`config.mk`:
```
export PLATFORM = asap7
export DESIGN_NAME = watch_time_setter_flat
export DESIGN_NICKNAME = d
export VERILOG_FILES = /design/src/rtl/watch_pkg.sv /design/src/rtl/watch_time_setter_if.sv /design/src/rtl/watch_field_step.sv /design/src/rtl/watch_time_setter.sv /design/src/flat_wrapper.sv
export SDC_FILE = /design/constraint.sdc
export NUM_CORES = 1
export LEC_CHECK = 0
export ABC_CLOCK_PERIOD_IN_PS = 640
export BUFFER_PORTS_ARGS = -buffer_cell BUFx2_ASAP7_75t_R
export CORE_MARGIN = 0.75
export CORE_UTILIZATION = 40
export CORNER = BC
export DETAILED_ROUTE_END_ITERATION = 7
export GPL_TIMING_DRIVEN = 1
export SLEW_MARGIN = 25
export SYNTH_ARGS = -nofsm -noshare
export SYNTH_HDL_FRONTEND = slang
export SYNTH_HIERARCHICAL = 1
export SYNTH_MINIMUM_KEEP_SIZE = 0
export SYNTH_SLANG_ARGS = --single-unit
```
`constraint.sdc`:
```
# times in ps, capacitances in fF
create_clock -name clk -period 640 [get_ports clk]
set_input_delay 128 -clock clk [delete_from_list [all_inputs] [get_ports clk]]
set_output_delay 128 -clock clk [all_outputs]
set_load 5 [all_outputs]
```
`src/rtl/watch_pkg.sv`:
```
// Shared types, field encodings, ranges and calendar helpers for the watch time setter and counter.
package watch_pkg;

    localparam int unsigned FIELD_W = 8;
    localparam int unsigned TIME_W  = 48;
    localparam int unsigned IDX_W   = 3;

    typedef enum logic [2:0] {
        IDLE    = 3'd0,
        E_YEAR  = 3'd1,
        E_MONTH = 3'd2,
        E_DAY   = 3'd3,
        E_HOUR  = 3'd4,
        E_MIN   = 3'd5,
        E_SEC   = 3'd6,
        COMMIT  = 3'd7
    } state_e;

    localparam logic [IDX_W-1:0] FIELD_YEAR  = 3'd0;
    localparam logic [IDX_W-1:0] FIELD_MONTH = 3'd1;
    localparam logic [IDX_W-1:0] FIELD_DAY   = 3'd2;
    localparam logic [IDX_W-1:0] FIELD_HOUR  = 3'd3;
    localparam logic [IDX_W-1:0] FIELD_MIN   = 3'd4;
    localparam logic [IDX_W-1:0] FIELD_SEC   = 3'd5;
    localparam logic [IDX_W-1:0] FIELD_NONE  = 3'd7;

    localparam logic [FIELD_W-1:0] YEAR_MIN   = 8'd0;
    localparam logic [FIELD_W-1:0] YEAR_MAX   = 8'd255;
    localparam logic [FIELD_W-1:0] MONTH_MIN  = 8'd1;
    localparam logic [FIELD_W-1:0] MONTH_MAX  = 8'd12;
    localparam logic [FIELD_W-1:0] DAY_MIN    = 8'd1;
    localparam logic [FIELD_W-1:0] HOUR_MIN   = 8'd0;
    localparam logic [FIELD_W-1:0] HOUR_MAX   = 8'd23;
    localparam logic [FIELD_W-1:0] MINUTE_MIN = 8'd0;
    localparam logic [FIELD_W-1:0] MINUTE_MAX = 8'd59;
    localparam logic [FIELD_W-1:0] SECOND_MIN = 8'd0;
    localparam logic [FIELD_W-1:0] SECOND_MAX = 8'd59;

    typedef struct packed {
        logic [FIELD_W-1:0] year;
        logic [FIELD_W-1:0] month;
        logic [FIELD_W-1:0] day;
        logic [FIELD_W-1:0] hour;
        logic [FIELD_W-1:0] minute;
        logic [FIELD_W-1:0] second;
    } watch_time_t;

    // No leap years: February is always 28 days, matching the counter.
    function automatic logic [FIELD_W-1:0] max_days(input logic [FIELD_W-1:0] month);
        case (month)
            8'd2:                    return 8'd28;
            8'd4, 8'd6, 8'd9, 8'd11: return 8'd30;
            default:                 return 8'd31;
        endcase
    endfunction

    function automatic logic is_edit(input state_e st);
        return st inside {E_YEAR, E_MONTH, E_DAY, E_HOUR, E_MIN, E_SEC};
    endfunction

    function automatic logic [IDX_W-1:0] state_field(input state_e st);
        case (st)
            E_YEAR:  return FIELD_YEAR;
            E_MONTH: return FIELD_MONTH;
            E_DAY:   return FIELD_DAY;
            E_HOUR:  return FIELD_HOUR;
            E_MIN:   return FIELD_MIN;
            E_SEC:   return FIELD_SEC;
            default: return FIELD_NONE;
        endcase
    endfunction

    function automatic state_e next_field_state(input state_e st);
        case (st)
            E_YEAR:  return E_MONTH;
            E_MONTH: return E_DAY;
            E_DAY:   return E_HOUR;
            E_HOUR:  return E_MIN;
            E_MIN:   return E_SEC;
            E_SEC:   return COMMIT;
            default: return IDLE;
        endcase
    endfunction

    // Force an out-of-range month or day from the live counter to 1 before editing.
    function automatic watch_time_t sanitize(input watch_time_t t);
        watch_time_t r;
        r = t;
        if (r.month < MONTH_MIN || r.month > MONTH_MAX) r.month = MONTH_MIN;
        if (r.day < DAY_MIN || r.day > max_days(r.month)) r.day = DAY_MIN;
        return r;
    endfunction

endpackage

```
`src/rtl/watch_time_setter_if.sv`:
```
// Button, live-time and load-side signals between the front-end, the setter and the counter.
interface watch_time_setter_if;
    import watch_pkg::*;

    logic              clk1sec;
    logic              btn_mode;
    logic              btn_up;
    logic              btn_down;
    logic              btn_cancel;
    logic [TIME_W-1:0] cur_time;
    logic              set_time;
    logic [TIME_W-1:0] bin_time;
    logic              editing;
    logic [IDX_W-1:0]  edit_field;

    modport master (
        output clk1sec, btn_mode, btn_up, btn_down, btn_cancel, cur_time,
        input  set_time, bin_time, editing, edit_field
    );

    modport slave (
        input  clk1sec, btn_mode, btn_up, btn_down, btn_cancel, cur_time,
        output set_time, bin_time, editing, edit_field
    );

endinterface

```
`src/rtl/watch_field_step.sv`:
```
// Combinational up/down step of one field with wrap-around at both ends of [min_val, max_val].
module watch_field_step
    import watch_pkg::*;
(
    input  logic [FIELD_W-1:0] value,
    input  logic [FIELD_W-1:0] min_val,
    input  logic [FIELD_W-1:0] max_val,
    input  logic               up,
    input  logic               down,
    output logic [FIELD_W-1:0] next_c
);

    // Up and down together cancel out.
    always_comb begin
        next_c = value;
        if (up && !down) begin
            next_c = (value >= max_val) ? min_val : value + FIELD_W'(1);
        end else if (down && !up) begin
            next_c = (value <= min_val) ? max_val : value - FIELD_W'(1);
        end
    end

endmodule

```
`src/rtl/watch_time_setter.sv`:
```
// Button-driven date/time editor producing a one-cycle set_time load for the watch counter.
// Optional idle abort enabled by defining WATCH_EDIT_TIMEOUT_EN.
module watch_time_setter
    import watch_pkg::*;
#(
    parameter int unsigned TIMEOUT_SEC = 30
) (
    input logic                clk,
    input logic                rst,
    watch_time_setter_if.slave io
);

    state_e             state_q, state_d;
    watch_time_t        tm_q, tm_d;
    logic               set_time_q, set_time_d;
    logic               editing_q, editing_d;
    logic [IDX_W-1:0]   edit_field_q, edit_field_d;

    logic [FIELD_W-1:0] step_val_c, step_min_c, step_max_c, step_next_c;
    logic               abort_c;
    logic               timeout_c;

    // Select the field under edit for the shared stepper.
    always_comb begin
        step_val_c = tm_q.year;
        step_min_c = YEAR_MIN;
        step_max_c = YEAR_MAX;
        case (state_q)
            E_MONTH: begin step_val_c = tm_q.month;  step_min_c = MONTH_MIN;  step_max_c = MONTH_MAX; end
            E_DAY:   begin step_val_c = tm_q.day;    step_min_c = DAY_MIN;    step_max_c = max_days(tm_q.month); end
            E_HOUR:  begin step_val_c = tm_q.hour;   step_min_c = HOUR_MIN;   step_max_c = HOUR_MAX; end
            E_MIN:   begin step_val_c = tm_q.minute; step_min_c = MINUTE_MIN; step_max_c = MINUTE_MAX; end
            E_SEC:   begin step_val_c = tm_q.second; step_min_c = SECOND_MIN; step_max_c = SECOND_MAX; end
            default: ;
        endcase
    end

    watch_field_step u_step (
        .value   (step_val_c),
        .min_val (step_min_c),
        .max_val (step_max_c),
        .up      (io.btn_up),
        .down    (io.btn_down),
        .next_c  (step_next_c)
    );

`ifdef WATCH_EDIT_TIMEOUT_EN
    localparam int unsigned IDLE_W = 8;

    logic [IDLE_W-1:0] idle_q, idle_d;
    logic              any_btn_c;

    // Count seconds without any button while editing; the terminal count acts as cancel.
    always_comb begin
        any_btn_c = io.btn_mode | io.btn_up | io.btn_down | io.btn_cancel;
        idle_d    = '0;
        timeout_c = 1'b0;
        if (is_edit(state_q) && !any_btn_c) begin
            idle_d = idle_q;
            if (io.clk1sec) begin
                idle_d    = idle_q + IDLE_W'(1);
                timeout_c = (idle_d == IDLE_W'(TIMEOUT_SEC));
            end
        end
    end

    always_ff @(posedge clk or posedge rst) begin
        if (rst) idle_q <= '0;
        else     idle_q <= idle_d;
    end
`else
    logic [FIELD_W-1:0] unused_c;

    assign timeout_c = 1'b0;
    assign unused_c  = FIELD_W'(TIMEOUT_SEC) ^ {{(FIELD_W-1){1'b0}}, io.clk1sec};
`endif

    // Next state, edit registers and registered outputs derived from the next state.
    always_comb begin
        state_d = state_q;
        tm_d    = tm_q;
        abort_c = io.btn_cancel | timeout_c;
        case (state_q)
            IDLE: begin
                if (io.btn_mode) begin
                    state_d = E_YEAR;
                    tm_d    = sanitize(io.cur_time);
                end
            end
            COMMIT: state_d = IDLE;
            default: begin
                if (abort_c) begin
                    state_d = IDLE;
                end else if (io.btn_mode) begin
                    state_d = next_field_state(state_q);
                end else begin
                    case (state_q)
                        E_YEAR: tm_d.year = step_next_c;
                        E_MONTH: begin
                            tm_d.month = step_next_c;
                            if (tm_q.day > max_days(step_next_c)) tm_d.day = max_days(step_next_c);
                        end
                        E_DAY:  tm_d.day    = step_next_c;
                        E_HOUR: tm_d.hour   = step_next_c;
                        E_MIN:  tm_d.minute = step_next_c;
                        E_SEC:  tm_d.second = step_next_c;
                        default: ;
                    endcase
                end
            end
        endcase
        set_time_d   = (state_d == COMMIT);
        editing_d    = is_edit(state_d);
        edit_field_d = state_field(state_d);
    end

    always_ff @(posedge clk or posedge rst) begin
        if (rst) begin
            state_q      <= IDLE;
            tm_q         <= '0;
            set_time_q   <= 1'b0;
            editing_q    <= 1'b0;
            edit_field_q <= FIELD_NONE;
        end else begin
            state_q      <= state_d;
            tm_q         <= tm_d;
            set_time_q   <= set_time_d;
            editing_q    <= editing_d;
            edit_field_q <= edit_field_d;
        end
    end

    assign io.set_time   = set_time_q;
    assign io.bin_time   = tm_q;
    assign io.editing    = editing_q;
    assign io.edit_field = edit_field_q;

endmodule

```
`src/flat_wrapper.sv`:
```
// flat-port wrapper written by rule: the top's interface ports become plain ports
module watch_time_setter_flat import watch_pkg::*;
#(
    parameter int unsigned TIMEOUT_SEC = 30
)
  (clk, rst, io_clk1sec, io_btn_mode, io_btn_up, io_btn_down, io_btn_cancel, io_cur_time, io_set_time, io_bin_time, io_editing, io_edit_field);
  watch_time_setter_if io_i ();
  input logic clk;
  input logic rst;
  input wire logic [$bits(io_i.clk1sec)-1:0] io_clk1sec;
  input wire logic [$bits(io_i.btn_mode)-1:0] io_btn_mode;
  input wire logic [$bits(io_i.btn_up)-1:0] io_btn_up;
  input wire logic [$bits(io_i.btn_down)-1:0] io_btn_down;
  input wire logic [$bits(io_i.btn_cancel)-1:0] io_btn_cancel;
  input wire logic [$bits(io_i.cur_time)-1:0] io_cur_time;
  output wire logic [$bits(io_i.set_time)-1:0] io_set_time;
  output wire logic [$bits(io_i.bin_time)-1:0] io_bin_time;
  output wire logic [$bits(io_i.editing)-1:0] io_editing;
  output wire logic [$bits(io_i.edit_field)-1:0] io_edit_field;
  assign io_i.clk1sec = io_clk1sec;
  assign io_i.btn_mode = io_btn_mode;
  assign io_i.btn_up = io_btn_up;
  assign io_i.btn_down = io_btn_down;
  assign io_i.btn_cancel = io_btn_cancel;
  assign io_i.cur_time = io_cur_time;
  assign io_set_time = io_i.set_time;
  assign io_bin_time = io_i.bin_time;
  assign io_editing = io_i.editing;
  assign io_edit_field = io_i.edit_field;
  watch_time_setter #(.TIMEOUT_SEC(TIMEOUT_SEC)) u_core (.clk(clk), .rst(rst), .io(io_i));
endmodule
```
=== Word level (Yosys, flattened, before mapping) ===
Index checks and enable logic that the tools add are counted.

* Bitwise gates (word level): 1
* Magnitude comparators: 7
* Equality and inequality tests: 33
* $add $sub $neg: 2
* Reduce and logical (&&, ||, !) cells: 26
* Mux-type cells: 37

{| class="wikitable"
|+ Operator list
! cell !! number
|-
| $mux W8 || 20
|-
| $mux W48 || 3
|-
| $pmux W48 S2 || 1
|-
| $eq A8 B3 Y1 const B || 6
|-
| $eq A8 B4 Y1 const B || 6
|-
| $pmux W8 S5 || 1
|-
| $pmux W3 S6 || 2
|-
| $pmux W8 S4 || 1
|-
| $reduce_and A5 Y1 || 5
|-
| $eq A3 B3 Y1 const B || 8
|-
| $eq A8 B2 Y1 const B || 3
|-
| $gt A8 B8 Y1 || 2
|-
| $lt A8 B1 Y1 const B || 2
|-
| $pmux W8 S2 || 1
|-
| $reduce_bool A3 Y1 || 5
|-
| $eq A3 B2 Y1 const B || 4
|-
| $pmux W2 S2 || 3
|-
| $reduce_or A4 Y1 || 3
|-
| $mux W3 || 3
|-
| $add A8 B1 Y8 const B || 1
|-
| $ge A8 B8 Y1 || 1
|-
| $gt A8 B4 Y1 const B || 1
|-
| $le A8 B8 Y1 || 1
|-
| $sub A8 B1 Y8 const B || 1
|-
| other kinds (15) || 22
|}

* Flip-flop bits (word level): 56
* Bits of input ports: 55

=== Depth between registers and ports, before layout ===
Gate-level depths: netlist (run 1).

* Word-level depth: 20
* Depth in mapped cells: 22
* Mapped depth without buffers: 19

=== Hierarchy ===
Netlist (run 1), hierarchy kept.

{| class="wikitable"
|+ Modules (own cells, without submodules)
! module !! instances !! area each (µm²) !! cells an instance
|-
| watch_time_setter || 1 || 57.197 || 462
|-
| watch_field_step || 1 || 16.650 || 151
|}

=== Least setup slack after synthesis (run 1) ===
OpenSTA, ideal clock, no wires.

* Path kind: flip-flop to flip-flop
* Start: register u_core.state_q[0]
* End: register u_core.tm_q, in the netlist u_core/io.bin_time[28]
* Setup slack: 157.2 ps
* Data required time: 634.7 ps
* Cell stages (with the launch flop): 19
* Library setup time: 5.3 ps
* Arrival time: 477.5 ps
* Clock period less this slack: 482.8 ps
* Path through: DFFASRHQNx1 > INVx1 > OR3x1 > OA21x2 > NAND2x1 > OA21x2 > BUFx4f > AND3x1 > AND3x1 > AND3x1 > XNOR2x2 > OR3x1 > OA211x2 > OR4x1 > OR4x1 > OA21x2 > BUFx6f > OR5x1 > OA21x2

* Elaborated cells on any way between the ends: 43
* Those cells by class: add/sub: 2; order compare: 3; eq/ne: 15; mux: 16; bitwise: 1; reduce/logical: 6

{| class="wikitable"
|+ RTL lines
! element !! RTL line !! RTL
|-
| from (decl) || watch_time_setter.sv:13 || <nowiki>state_e state_q, state_d;</nowiki>
|-
| from (signal assigned) || watch_time_setter.sv:125 || <nowiki>state_q <= state_d;</nowiki>
|-
| $eq A3 B3 Y1 || watch_time_setter.sv:28 || <nowiki>case (state_q)</nowiki>
|-
| $reduce_or A2 Y1 (no line) || n/a ||
|-
| $pmux W8 S4 (*) || watch_time_setter.sv:28 ||
|-
| via u_core.step_max_c[3] || watch_time_setter.sv:19 || <nowiki>logic [FIELD_W-1:0] step_val_c, step_min_c, step_max_c, step_next_c;</nowiki>
|-
| $ge A8 B8 Y1 (*) || watch_field_step.sv:17 || <nowiki>next_c = (value >= max_val) ? min_val : value + FIELD_W'(1);</nowiki>
|-
| $mux W8 (*) || watch_field_step.sv:17 ||
|-
| $mux W8 (*) || watch_field_step.sv:16 || <nowiki>if (up && !down) begin</nowiki>
|-
| via u_core.step_next_c[7] || watch_time_setter.sv:19 ||
|-
| [2 not listed] || n/a ||
|-
| $pmux W2 S2 (*) || watch_pkg.sv:50 || <nowiki>case (month)</nowiki>
|-
| $mux W8 (*) || watch_time_setter.sv:97 || <nowiki>case (state_q)</nowiki>
|-
| $mux W8 (*) || watch_time_setter.sv:94 || <nowiki>end else if (io.btn_mode) begin</nowiki>
|-
| $mux W8 (*) || watch_time_setter.sv:92 || <nowiki>if (abort_c) begin</nowiki>
|-
| $mux W8 (*) || watch_time_setter.sv:83 || <nowiki>case (state_q)</nowiki>
|-
| $gt A8 B8 Y1 (*) || watch_time_setter.sv:101 || <nowiki>if (tm_q.day > max_days(step_next_c)) tm_d.day = max_days(step_next_c);</nowiki>
|-
| $ne A4 B3 Y1 (no line) (*) || n/a ||
|-
| $reduce_and A6 Y1 (no line) (*) || n/a ||
|-
| to (signal assigned) || watch_time_setter.sv:126 || <nowiki>tm_q <= tm_d;</nowiki>
|-
| to (decl) || watch_time_setter.sv:14 || <nowiki>watch_time_t tm_q, tm_d;</nowiki>
|}

Mark *: on every way through the listed nets, which the timed path passes. The rest lies on a longest branch. The select of a mux whose other input is x is not followed.
A chain may end at the register's enable or synchronous reset.

=== Worst setup path after layout (run 1) ===
* Start: register u_core.state_q[2]
* End: register u_core.tm_q, in the netlist u_core/io.bin_time[24]

* Elaborated cells on any way between the ends: 44
* Those cells by class: add/sub: 2; order compare: 3; eq/ne: 15; mux: 17; bitwise: 1; reduce/logical: 6

{| class="wikitable"
|+ RTL lines
! element !! RTL line
|-
| $eq A3 B3 Y1 || watch_time_setter.sv:28
|-
| $reduce_or A2 Y1 (no line) || n/a
|-
| $pmux W8 S4 (*) || watch_time_setter.sv:28
|-
| via u_core.step_max_c[5] || watch_time_setter.sv:19
|-
| $ge A8 B8 Y1 (*) || watch_field_step.sv:17
|-
| $mux W8 (*) || watch_field_step.sv:17
|-
| $mux W8 (*) || watch_field_step.sv:16
|-
| via u_core.step_next_c[0] || watch_time_setter.sv:19
|-
| [2 not listed] || n/a
|-
| $pmux W2 S2 || watch_pkg.sv:50
|-
| $mux W8 || watch_time_setter.sv:97
|-
| $mux W8 || watch_time_setter.sv:94
|-
| $mux W8 || watch_time_setter.sv:92
|-
| $mux W8 || watch_time_setter.sv:83
|-
| $gt A8 B8 Y1 || watch_time_setter.sv:101
|-
| $ne A4 B3 Y1 (no line) || n/a
|-
| $reduce_and A6 Y1 (no line) || n/a
|}

Marked as above.

==> metrics.yaml, run 1 <==
cts_buffer_depth: 2
core-area_sq_um: 183
setup_viol: 0
clk_pin_slew_ps: 23
hp-class: "flip-flop to flip-flop"
tightestPinTransition_ps: 153
wl_m3_microns: 903
finalWirelength_microns: 1860
gp_congestion: 0.558
cp.required_ps: 674
clock_latency_ps: 46
fin_worst_skew_ps: 3.73
place_ws_ps: 112
cts_hold_buf: 0
ys.warnings.count: 34
synth-seq-area-share: 0.287
r2r_start: "u_core/state_q[2]$_DFF_PP0_"
slowest_stage: "DFFASRHQNx1"
placementRows: 50
min-delay-start: "u_core/io.bin_time[31]$_DFFE_PP0P_"
synthArstFlopShare: 1.00
rrSetupSlack_ps: 103
initial_core_util: 0.404
setup_ws_ps: 103
antenna_left: 0
clock.fmax_mhz: 1860
cts_root_buf: "BUFx4"
reg2reg_depth: 16
syn_area_per_cell_sq_um: 0.120
slew_violations: 0
endpoint_kind: "flip-flop"
start_kind: "flip-flop"
worstPathMaxFanout: 19
io_pins: 108
nFillCells: 1015
crit_path_frequent_cell: "OA21x2"
synth_area_sq_um: 73.8
hpwl_microns: 1450
drt_iter0_markers: 154
fp.dieH_microns: 15.1
die_area_sq_um: 228
rsz0062_at_grt: "false"
ys_seq_elements: 56
critPathMaxStageDelay_ps: 87
die_w_microns: 15.1
grt_pass1_vias: 5672
cp_cell_sequence: "INVx2 -> OA21x2 -> NAND2x1 -> OA21x2 -> XNOR2x2 -> AND2x4 -> AO32x1 -> AO31x2 -> AND2x2 -> OA21x2 -> AO221x1 -> OR4x1 -> OA221x2 -> OA21x2 -> NOR2x2 -> OA21x2"
yosys.area_share.adder: 0.0107
cp_top_family: "compound AO/OA/AOI/OAI gates"
grt_util_all_layers: 0.0995
hold-path-endpoint: "u_core/io.bin_time[31]$_DFFE_PP0P_"
min_period_ps: 537
io_buffer_count: 106
ctsResizeCount: 0
synth_top_area_share: 0.287
cts.sinks: 56
crit_buf_inv: 1
wl_m4_microns: 166
m2_length_microns: 752
grt_overflow: 0
cts_tree: "done"
cts_made_buffers: 5
synth_commonest_cells: "INVx1 (89), AO21x1 (72), OA21x2 (67)"
syn_to_final_growth_pct: 15.9
leakagePower_nw: 45.4
synth_compound_area_frac: 0.302
status: "finished clean"
synth_comb_area_leader: "compound AO/OA/AOI/OAI gates"
n_antenna_cell: 0
avgRoutedWirePerCell_microns: 2.13
drc: 0
synth.most_common_cell: "INVx1"
worstHoldPathCells: 1
grt_max_degree: 42
vias_per_cell: 7.03
maxCapViolations: 0
syn-instance-count: 613
hold_viol: 0
worstPathArrival_ps: 572
synth_area_leaders: "DFFASRHQNx1 (29%), OA21x2 (9.3%), AO21x1 (8.5%)"
reg2reg_to: "u_core/io.bin_time[24]$_DFFE_PP0P_"
synth_flop_cell: "DFFASRHQNx1"
criticalPathCategory: "flip-flop to flip-flop"
vdd_ir_drop_max_v: 0.00264
vias: 6134
cts_setup_buffers: 0
drive_gt1_frac: 0.345
setup_tns_ps: 0
grt_pass1_wl_microns: 2880
firstDrtPassIters: 4
cts_max_level: 2
yosys.area.top_type: "DFFASRHQNx1"
nNetsFinal: 828
pwr_density_cell_nw_per_um2: 14300
relSlewSlack: 0.522
synth-simple-area-share: 0.248
min_period_over_period: 0.839
yosys.area_share.xor_xnor: 0.0442
ys_types: 47
[stage by stage]
| step | util | hold slack (ps) | power, W | instances | instance area, sq um |
|---|---|---|---|---|---|
| floorplan | - | 38.3 | 0.00104 | 691 | 77.3 |
| global placement | 0.462 | 40.2 | 0.00115 | 864 | 84.6 |
| detailed placement | 0.462 | 41.5 | 0.00115 | 864 | 84.6 |
| CTS | 0.466 | 42.0 | 0.00122 | 871 | 85.3 |
| global route | 0.468 | 43.1 | 0.00126 | 873 | 85.6 |
| finish | 0.468 | 41.8 | 0.00122 | 873 | 85.6 |
[sequential cells by signal, indices dropped and copies added, names as in the netlist]
signal and count:
u_core/io.set_time 1, u_core/state_q 3, u_core/io.editing 1, u_core/io.bin_time 48, u_core/io.edit_field 3
[worst max-delay path by stage]
| stage | to | cells past startpoint | slack, ps | start |
|---|---|---|---|---|
| after floorplan | u_core/io.bin_time[28]$_DFFE_PP0P_ | 18 | 157 | u_core/state_q[0]$_DFF_PP0_ |
| after global placement | u_core/io.bin_time[24]$_DFFE_PP0P_ | 16 | 114 | u_core/state_q[2]$_DFF_PP0_ |
| after detailed placement | u_core/io.bin_time[28]$_DFFE_PP0P_ | 16 | 112 | u_core/state_q[2]$_DFF_PP0_ |
| after CTS | u_core/io.bin_time[28]$_DFFE_PP0P_ | 16 | 110 | u_core/state_q[2]$_DFF_PP0_ |
| after global routing | u_core/io.bin_time[28]$_DFFE_PP0P_ | 16 | 91 | u_core/state_q[2]$_DFF_PP0_ |
| final | u_core/io.bin_time[24]$_DFFE_PP0P_ | 16 | 103 | u_core/state_q[2]$_DFF_PP0_ |
[logic make-up after synthesis]
group,count (synthesis)
adders and majority gates,6
AOI/OAI and AO/OA,204
and+or+nand+nor,195
DFF,56
buffers and inverters,130
other,2
xor gates and xnor gates,20
[area by class of cell]
class                           count  area (sq um)  area share
Clock buffer                        6         0.583     0.00681
Clock inverter                      1         0.102     0.00119
Inverter                           92          4.07      0.0475
Multi-Input combinational cell    425          44.7       0.522
Sequential cell                    56          21.2       0.248
Tap cell                          100          2.92      0.0341
Tie cell                           80          3.50      0.0409
Timing Repair Buffer              113          8.51      0.0995
[metal layers]
| metal | part of all wire | global-route usage |
|---|---|---|
| M2 | 0.40 | 0.233 |
| M3 | 0.49 | 0.203 |
| M4 | 0.089 | 0.0304 |
| M5 | 0.018 | 0.0162 |
| M6 | 0 | 0 |
| M7 | 0 | 0 |
[power breakdown]
part / total [W] / switching (W) / internal [W]
sequential: 0.000277 / 0.0000586 / 0.000219
combinational: 0.000879 / 0.000485 / 0.000394
clock: 0.0000647 / 0.0000424 / 0.0000223
total: 0.00122 / 0.000586 / 0.000635
[layout by cell type, fill, tap and decap left out, drive strengths merged, types with 7 or more instances in the layout]
cell type,n
NAND2,67
OR4,11
OA211,7
AO21,72
AO221,13
OR3,23
OR2,10
AO32,11
OAI21,11
INV,93
TIEHI,56
OA21,67
AND2,19
DFFASRHQN,56
AND3,19
NOR2,29
XNOR2,16
TIELO,24
BUF,119
Note: power is estimated with default switching activity, not from simulation.
==> run 2: changes to the inputs <==
--- a/config.mk
+++ b/config.mk
@@ -5,7 +5,7 @@
 export SDC_FILE = /design/constraint.sdc
 export NUM_CORES = 1
 export LEC_CHECK = 0
-export ABC_CLOCK_PERIOD_IN_PS = 640
+export ABC_CLOCK_PERIOD_IN_PS = 530
 export BUFFER_PORTS_ARGS = -buffer_cell BUFx2_ASAP7_75t_R
 export CORE_MARGIN = 0.75
 export CORE_UTILIZATION = 40
==> constraint.sdc (replaced) <==
# times in ps, capacitances in fF
create_clock -name clk -period 530 [get_ports clk]
set_input_delay 106 -clock clk [delete_from_list [all_inputs] [get_ports clk]]
set_output_delay 106 -clock clk [all_outputs]
set_load 5 [all_outputs]
==> run 2 against run 1 <==
  * Worst hold slack worse by 0.43 ps
  * Utilization is 0.59 points higher
  * Combinational power is 22% higher
  * Sequential share of layout area is 0.31 points lower
  * Global-route usage is 0.052 points lower
  * Sequential power is 21% higher
  * Die area stayed put
  * Power is 22% higher
  * Final cell count is 1.0% higher
  * Worst setup slack worse by 82 ps
  * First-iteration DRC count is 1.9% lower
==> metrics.yaml, run 2 (synthesis results as in run 1) <==
status: "finished clean"  # unchanged
vias: 6234  # was 6,134
min-delay-start: "u_core/io.bin_time[29]$_DFFE_PP0P_"  # was u_core/io.bin_time[31]$_DFFE_PP0P_
core-area_sq_um: 183  # unchanged
firstDrtPassIters: 4  # unchanged
setup_tns_ps: 0  # unchanged
hp-class: "flip-flop to flip-flop"  # unchanged
relSlewSlack: 0.651  # was 0.522
setup_viol: 0  # unchanged
p_int_w: 0.000775  # was 0.000635 W
grt_util_all_layers: 0.0990  # was 0.0995
maxCapViolations: 0  # unchanged
criticalPathCategory: "flip-flop to flip-flop"  # unchanged
endpoint_kind: "flip-flop"  # unchanged
m2_length_microns: 768  # was 752 microns
io_pins: 108  # unchanged
hpwl_microns: 1480  # was 1450 microns
dp_cells: 871  # was 864
reg2reg_to: "u_core/io.bin_time[24]$_DFFE_PP0P_"  # unchanged
p_seq_frac: 0.226  # was 0.227
nFillCells: 1016  # was 1,015
clock_latency_ps: 46  # about the same
utilization: 0.474  # was 0.468
min_period_ps: 509  # was 537 ps
layout_common_cells: "BUFx2 (107), INVx1 (89), AO21x1 (72), OA21x2 (67), NAND2x1 (66)"  # unchanged
n_antenna_cell: 0  # unchanged
clock.fmax_mhz: 1960  # was 1860 MHz
grt_overflow: 0  # unchanged
fp.dieH_microns: 15.1  # unchanged
instances_no_fill: 882  # was 873
wl_m3_microns: 870  # was 903 microns
swShare: 0.478  # was 0.480
syn_to_final_growth_pct: 17.4  # was 15.9%
switching_power_w: 0.000711  # was 0.000586 W
reg2reg_depth: 16  # unchanged
drc: 0  # unchanged
worstPathArrival_ps: 544  # was 572 ps
cts_buffer_depth: 2  # unchanged
largest_reg_flops: 48  # unchanged
clk_pin_slew_ps: 23  # about the same
r2r_start: "u_core/state_q[1]$_DFF_PP0_"  # was u_core/state_q[2]$_DFF_PP0_
start_kind: "flip-flop"  # unchanged
cts_root_buf: "BUFx4"  # unchanged
combPwrFrac: 0.720  # about the same
antenna_left: 0  # unchanged
drive_gt1_frac: 0.353  # was 0.345
avgRoutedWirePerCell_microns: 2.10  # was 2.13 microns
pwr_density_cell_nw_per_um2: 17100  # was 14,300 nW/um^2
drt_iter0_markers: 151  # was 154
slew_violations: 0  # unchanged
nNetsFinal: 837  # was 828
worst_hold_slack_ps: 41.4  # was 41.8 ps
tightestPinTransition_ps: 112  # was 153 ps
wl_m4_microns: 161  # was 166 microns
vdd_ir_drop_max_v: 0.00291  # was 0.00264 V
die_w_microns: 15.1  # unchanged
worstHoldPathCells: 1  # unchanged
clockPowerShare: 0.053  # about the same
cts_setup_buffers: 0  # unchanged
ctsResizeCount: 0  # unchanged
worstPathMaxFanout: 11  # was 19
cp.required_ps: 565  # was 674 ps
grt_pass1_wl_microns: 2860  # was 2880 microns
place_ws_ps: 24.2  # was 112 ps
top_layer: "M5"  # unchanged
grt_pass1_vias: 5698  # was 5,672
finalWirelength_microns: 1850  # was 1860 microns
hold_viol: 0  # unchanged
cts_made_buffers: 5  # unchanged
min_period_over_period: 0.961  # was 0.839
cts.sinks: 56  # unchanged
hold-path-endpoint: "u_core/io.bin_time[29]$_DFFE_PP0P_"  # was u_core/io.bin_time[31]$_DFFE_PP0P_
cts_hold_buf: 0  # unchanged
vias_per_cell: 7.07  # was 7.03
setup_ws_ps: 20.6  # was 103 ps
die_area_sq_um: 228  # unchanged
final_common_cell: "BUFx2"  # unchanged
fin_worst_skew_ps: 4.20  # was 3.73 ps
io_buffer_count: 106  # unchanged
placementRows: 50  # unchanged
grt_max_degree: 42  # unchanged
initial_core_util: 0.404  # unchanged
cts_tree: "done"  # unchanged
cts_max_level: 2  # unchanged
rrSetupSlack_ps: 21  # was 103 ps
gp_congestion: 0.567  # was 0.558
leakagePower_nw: 46.6  # was 45.4 nW
rsz0062_at_grt: "false"  # unchanged
## run 2: power groups by stage
stage / logic, W / clock network [W] / registers, W
global placement: 0.00105 / 0 / 0.000341
CTS: 0.00106 / 0.0000788 / 0.000337
floorplan: 0.000926 / 0 / 0.000330
finish: 0.00107 / 0.0000788 / 0.000336
detailed placement: 0.00106 / 0 / 0.000342
global route: 0.00111 / 0.0000830 / 0.000342
## run 2: metrics by stage
step	cell area, sq um	total power (W)
CTS	85.9	0.00148
global placement	85.2	0.00139
global route	86.7	0.00154
detailed placement	85.2	0.00140
finish	86.7	0.00149
floorplan	77.3	0.00126
## run 2: critical path: stages, from the launching register on
cell and delay (ps):
DFFASRHQNx1 68, INVx1 21, OR3x1 31, OA21x2 21
NAND2x1 27, OA21x2 38, AND3x1 33, AND3x1 27
AND3x1 24, XNOR2x2 26, OR3x1 19, OA211x2 28
OR4x1 33, OR4x1 28, OA21x2 27, NOR2x2 20
OA21x2 20
## run 2: layer usage
metal	global-route usage	vias to the layer above
M1	-	2342
M6	0	0
M4	0.0238	47
M7	0	-
M5	0.0250	0
M3	0.193	393
M2	0.241	3452
## run 2: worst max path at each step
stage	start	to	slack [ps]	cells after the start
after CTS	u_core/state_q[1]$_DFF_PP0_	u_core/io.bin_time[24]$_DFFE_PP0P_	22	16
after global routing	u_core/state_q[1]$_DFF_PP0_	u_core/io.bin_time[24]$_DFFE_PP0P_	9	19
final	u_core/state_q[1]$_DFF_PP0_	u_core/io.bin_time[24]$_DFFE_PP0P_	21	16
after floorplan	u_core/state_q[0]$_DFF_PP0_	u_core/io.bin_time[28]$_DFFE_PP0P_	47	18
after detailed placement	u_core/state_q[1]$_DFF_PP0_	u_core/io.bin_time[28]$_DFFE_PP0P_	24	16
after global placement	u_core/state_q[1]$_DFF_PP0_	u_core/io.bin_time[24]$_DFFE_PP0P_	26	16
## run 2: final cells by class
class | instances | area (sq um) | share of cell area
Clock inverter | 1 | 0.102 | 0.00118
Clock buffer | 6 | 0.583 | 0.00673
Multi-Input combinational cell | 425 | 44.7 | 0.516
Tie cell | 80 | 3.50 | 0.0404
Inverter | 92 | 4.07 | 0.0469
Timing Repair Buffer | 122 | 9.59 | 0.111
Tap cell | 100 | 2.92 | 0.0336
Sequential cell | 56 | 21.2 | 0.245
==> run 3: changes to the inputs <==
--- a/config.mk
+++ b/config.mk
@@ -5,7 +5,8 @@
 export SDC_FILE = /design/constraint.sdc
 export NUM_CORES = 1
 export LEC_CHECK = 0
-export ABC_CLOCK_PERIOD_IN_PS = 530
+export ABC_AREA = 1
+export ABC_CLOCK_PERIOD_IN_PS = 600
 export BUFFER_PORTS_ARGS = -buffer_cell BUFx2_ASAP7_75t_R
 export CORE_MARGIN = 0.75
 export CORE_UTILIZATION = 40
@@ -15,6 +16,4 @@
 export SLEW_MARGIN = 25
 export SYNTH_ARGS = -nofsm -noshare
 export SYNTH_HDL_FRONTEND = slang
-export SYNTH_HIERARCHICAL = 1
-export SYNTH_MINIMUM_KEEP_SIZE = 0
 export SYNTH_SLANG_ARGS = --single-unit
==> constraint.sdc (replaced) <==
# times in ps, capacitances in fF
create_clock -name clk -period 600 [get_ports clk]
set_input_delay 120 -clock clk [delete_from_list [all_inputs] [get_ports clk]]
set_output_delay 120 -clock clk [all_outputs]
set_load 5 [all_outputs]
==> run 3 against run 2 <==
  * Area after synthesis up 9.5%
  * Global-route usage up 0.27 points
  * Sequential power down 11%
  * Final cell count up 5.4%
  * Clock skew up 0.90 ps
  * Register-to-register slack better by 36 ps
  * Power down 7.7%
  * Clock power down 3.4%
  * Clock-buffer cell count unchanged
  * Sequential share of layout area down 1.9 points
  * Design area up 8.2%
  * Synthesized cell count up 9.3%
  * Critical path type unchanged
  * Largest cell class unchanged
  * Highest routed layer unchanged
==> metrics.yaml, run 3 <==
slew_violations: 0  # unchanged
clk_pin_slew_ps: 26  # was 23 ps
cts_max_level: 2  # unchanged
nNetsFinal: 880  # was 837
cts.sinks: 56  # unchanged
crit_buf_inv: 6  # was 1
synthArstFlopShare: 1.00  # unchanged
grt_max_degree: 37  # was 42
synth.most_common_cell: "INVx1"  # unchanged
drc: 0  # unchanged
synth_area_leaders: "DFFASRHQNx1 (26%), NAND2x1 (9.4%), NOR2x1 (8.8%)"  # was DFFASRHQNx1 (29%), OA21x2 (9.3%), AO21x1 (8.5%)
die_area_sq_um: 247  # was 228 sq um
largest_reg_flops: 48  # unchanged
drt_iter0_markers: 90  # was 151
ys_types: 36  # was 47
synth_flop_cell: "DFFASRHQNx1"  # unchanged
start_kind: "flip-flop"  # unchanged
relSlewSlack: 0.548  # was 0.651
grt_pass1_wl_microns: 3150  # was 2860 microns
criticalPathCategory: "flip-flop to flip-flop"  # unchanged
cts_setup_buffers: 0  # unchanged
hold_viol: 0  # unchanged
initial_core_util: 0.406  # was 0.404
core-area_sq_um: 199  # was 183 sq um
min_period_over_period: 0.905  # was 0.961
status: "finished clean"  # unchanged
cp_top_family: "simple AND/OR/NAND/NOR gates"  # unchanged
cts_tree: "done"  # unchanged
ctsResizeCount: 0  # unchanged
fp.dieH_microns: 15.7  # was 15.1 microns
grt_overflow: 0  # unchanged
yosys.area.top_type: "DFFASRHQNx1"  # unchanged
cp_cell_sequence: "BUFx3 -> INVx2 -> NAND2x2 -> NOR2x1 -> NAND2x1 -> NAND3x1 -> OAI21x1 -> INVx3 -> NOR2x2 -> NAND2x2 -> NOR2x2 -> INVx2 -> OAI21x1 -> NAND2x1 -> INVx1 -> NOR2x1 -> NOR2x1 -> NAND2x2 -> NOR2x2 -> INVx2 -> OAI21x1 -> AOI21x1 -> OAI21x1 -> NAND2x1"  # was INVx1 -> OR3x1 -> OA21x2 -> NAND2x1 -> OA21x2 -> AND3x1 -> AND3x1 -> AND3x1 -> XNOR2x2 -> OR3x1 -> OA211x2 -> OR4x1 -> OR4x1 -> OA21x2 -> NOR2x2 -> OA21x2
hpwl_microns: 1700  # was 1480 microns
antenna_left: 0  # unchanged
clock.fmax_mhz: 1840  # was 1960 MHz
setup_viol: 0  # unchanged
syn_to_final_growth_pct: 16.0  # was 17.4%
synth_commonest_cells: "INVx1 (113), NAND2x1 (87), NOR2x1 (81)"  # was INVx1 (89), AO21x1 (72), OA21x2 (67)
setup_tns_ps: 0  # unchanged
placementRows: 52  # was 50
drive_gt1_frac: 0.260  # was 0.353
cts_made_buffers: 5  # unchanged
worstPathMaxFanout: 16  # was 11
finalWirelength_microns: 2010  # was 1850 microns
cts_hold_buf: 0  # unchanged
layout_common_cells: "INVx1 (113), BUFx2 (107), NAND2x1 (87), NOR2x1 (81)"  # was BUFx2 (107), INVx1 (89), AO21x1 (72), OA21x2 (67), NAND2x1 (66)
ys.warnings.count: 1  # was 34
io_pins: 108  # unchanged
firstDrtPassIters: 4  # unchanged
grt_util_all_layers: 0.102  # was 0.0990
final_common_cell: "INVx1"  # was BUFx2
pwr_density_cell_nw_per_um2: 14600  # was 17,100 nW/um^2
cts_root_buf: "BUFx4"  # unchanged
die_w_microns: 15.7  # was 15.1 microns
min_period_ps: 543  # was 509 ps
rsz0062_at_grt: "false"  # unchanged
utilization: 0.470  # was 0.474
vias: 6254  # was 6,234
crit_path_frequent_cell: "OAI21x1"  # was OA21x2
gp_congestion: 0.610  # was 0.567
synth_area_sq_um: 80.9  # was 73.8 sq um
nFillCells: 1086  # was 1,016
cts_buffer_depth: 2  # unchanged
hp-class: "flip-flop to flip-flop"  # unchanged
io_buffer_count: 106  # unchanged
synth_top_area_share: 0.263  # was 0.287
leakagePower_nw: 48.2  # was 46.6 nW
vias_per_cell: 6.72  # was 7.07
cp.required_ps: 634  # was 565 ps
slowest_stage: "DFFASRHQNx1"  # unchanged
grt_pass1_vias: 5975  # was 5,698
syn_area_per_cell_sq_um: 0.121  # was 0.120 sq um
tightestPinTransition_ps: 145  # was 112 ps
vdd_ir_drop_max_v: 0.00283  # was 0.00291 V
syn-instance-count: 670  # was 613
endpoint_kind: "flip-flop"  # unchanged
synth-seq-area-share: 0.263  # was 0.287
critPathMaxStageDelay_ps: 78  # was 68 ps
avgRoutedWirePerCell_microns: 2.17  # was 2.10 microns
clock_latency_ps: 48  # was 46 ps
fin_worst_skew_ps: 5.10  # was 4.20 ps
worstPathArrival_ps: 577  # was 544 ps
n_antenna_cell: 0  # unchanged
maxCapViolations: 0  # unchanged
ys_seq_elements: 56  # unchanged
==> run 3: worst paths after layout <==
path	startpoint	end	slack (ps)	cells past startpoint
worst max register to register	u_core.state_q[1]$_DFF_PP0_	u_core.io.bin_time[26]$_DFFE_PP0P_	57	24
worst min register to register	u_core.io.bin_time[45]$_DFFE_PP0P_	u_core.io.bin_time[45]$_DFFE_PP0P_	41	1
min in group asynchronous	rst	u_core.state_q[1]$_DFF_PP0_	101	2
worst min-delay path	u_core.io.bin_time[45]$_DFFE_PP0P_	u_core.io.bin_time[45]$_DFFE_PP0P_	41	1
max in group asynchronous	rst	u_core.io.bin_time[47]$_DFFE_PP0P_	409	3
worst max-delay path	u_core.state_q[1]$_DFF_PP0_	u_core.io.bin_time[26]$_DFFE_PP0P_	57	24
==> run 3: cell type report <==
cell class | instances | area [sq um] | area share
multi-input combinational | 470 | 52.1 | 0.555
sequential | 56 | 21.2 | 0.226
timing repair buffer | 113 | 8.40 | 0.0895
inverter | 123 | 5.58 | 0.0595
tap | 104 | 3.03 | 0.0323
tie | 56 | 2.45 | 0.0261
clock buffer | 6 | 0.583 | 0.00622
clock inverter | 2 | 0.423 | 0.00451
==> run 3: power by group <==
| group | switching (W) | total, W | internal [W] | leakage, nW |
|---|---|---|---|---|
| Sequential | 0.0000608 | 0.000298 | 0.000237 | 6.61 |
| Clock | 0.0000506 | 0.0000761 | 0.0000255 | 0.599 |
| Combinational | 0.000645 | 0.000996 | 0.000351 | 41.0 |
| Total | 0.000757 | 0.00137 | 0.000614 | 48.2 |
==> run 3: through the flow <==
step           worst slack (ps)  hold WS, ps  total power, W  area (sq um)  instances
6_report                   56.9         40.6         0.00137          93.8        930
5_1_grt                    37.6         41.2         0.00142          93.8        930
4_1_cts                    62.4         40.3         0.00137          93.8        930
3_5_place_dp               68.6         39.8         0.00130          92.8        922
3_3_place_gp               75.9         39.4         0.00129          92.8        922
2_1_floorplan               166         38.3         0.00114          83.3        725
==> run 3: logic make-up after synthesis <==
group	synth area share
flops	0.263
simple gates	0.362
xor+xnor	0.0179
other cells	0.000541
compound gates	0.265
buf+inv	0.0927
==> run 3: metal layers <==
metal,up-vias,global-route usage,routed length [microns]
M7,-,0,0
M6,0,0,0
M5,0,0.0206,65
M4,72,0.0211,134
M3,329,0.218,1020
M2,3425,0.232,791
M1,2428,-,-
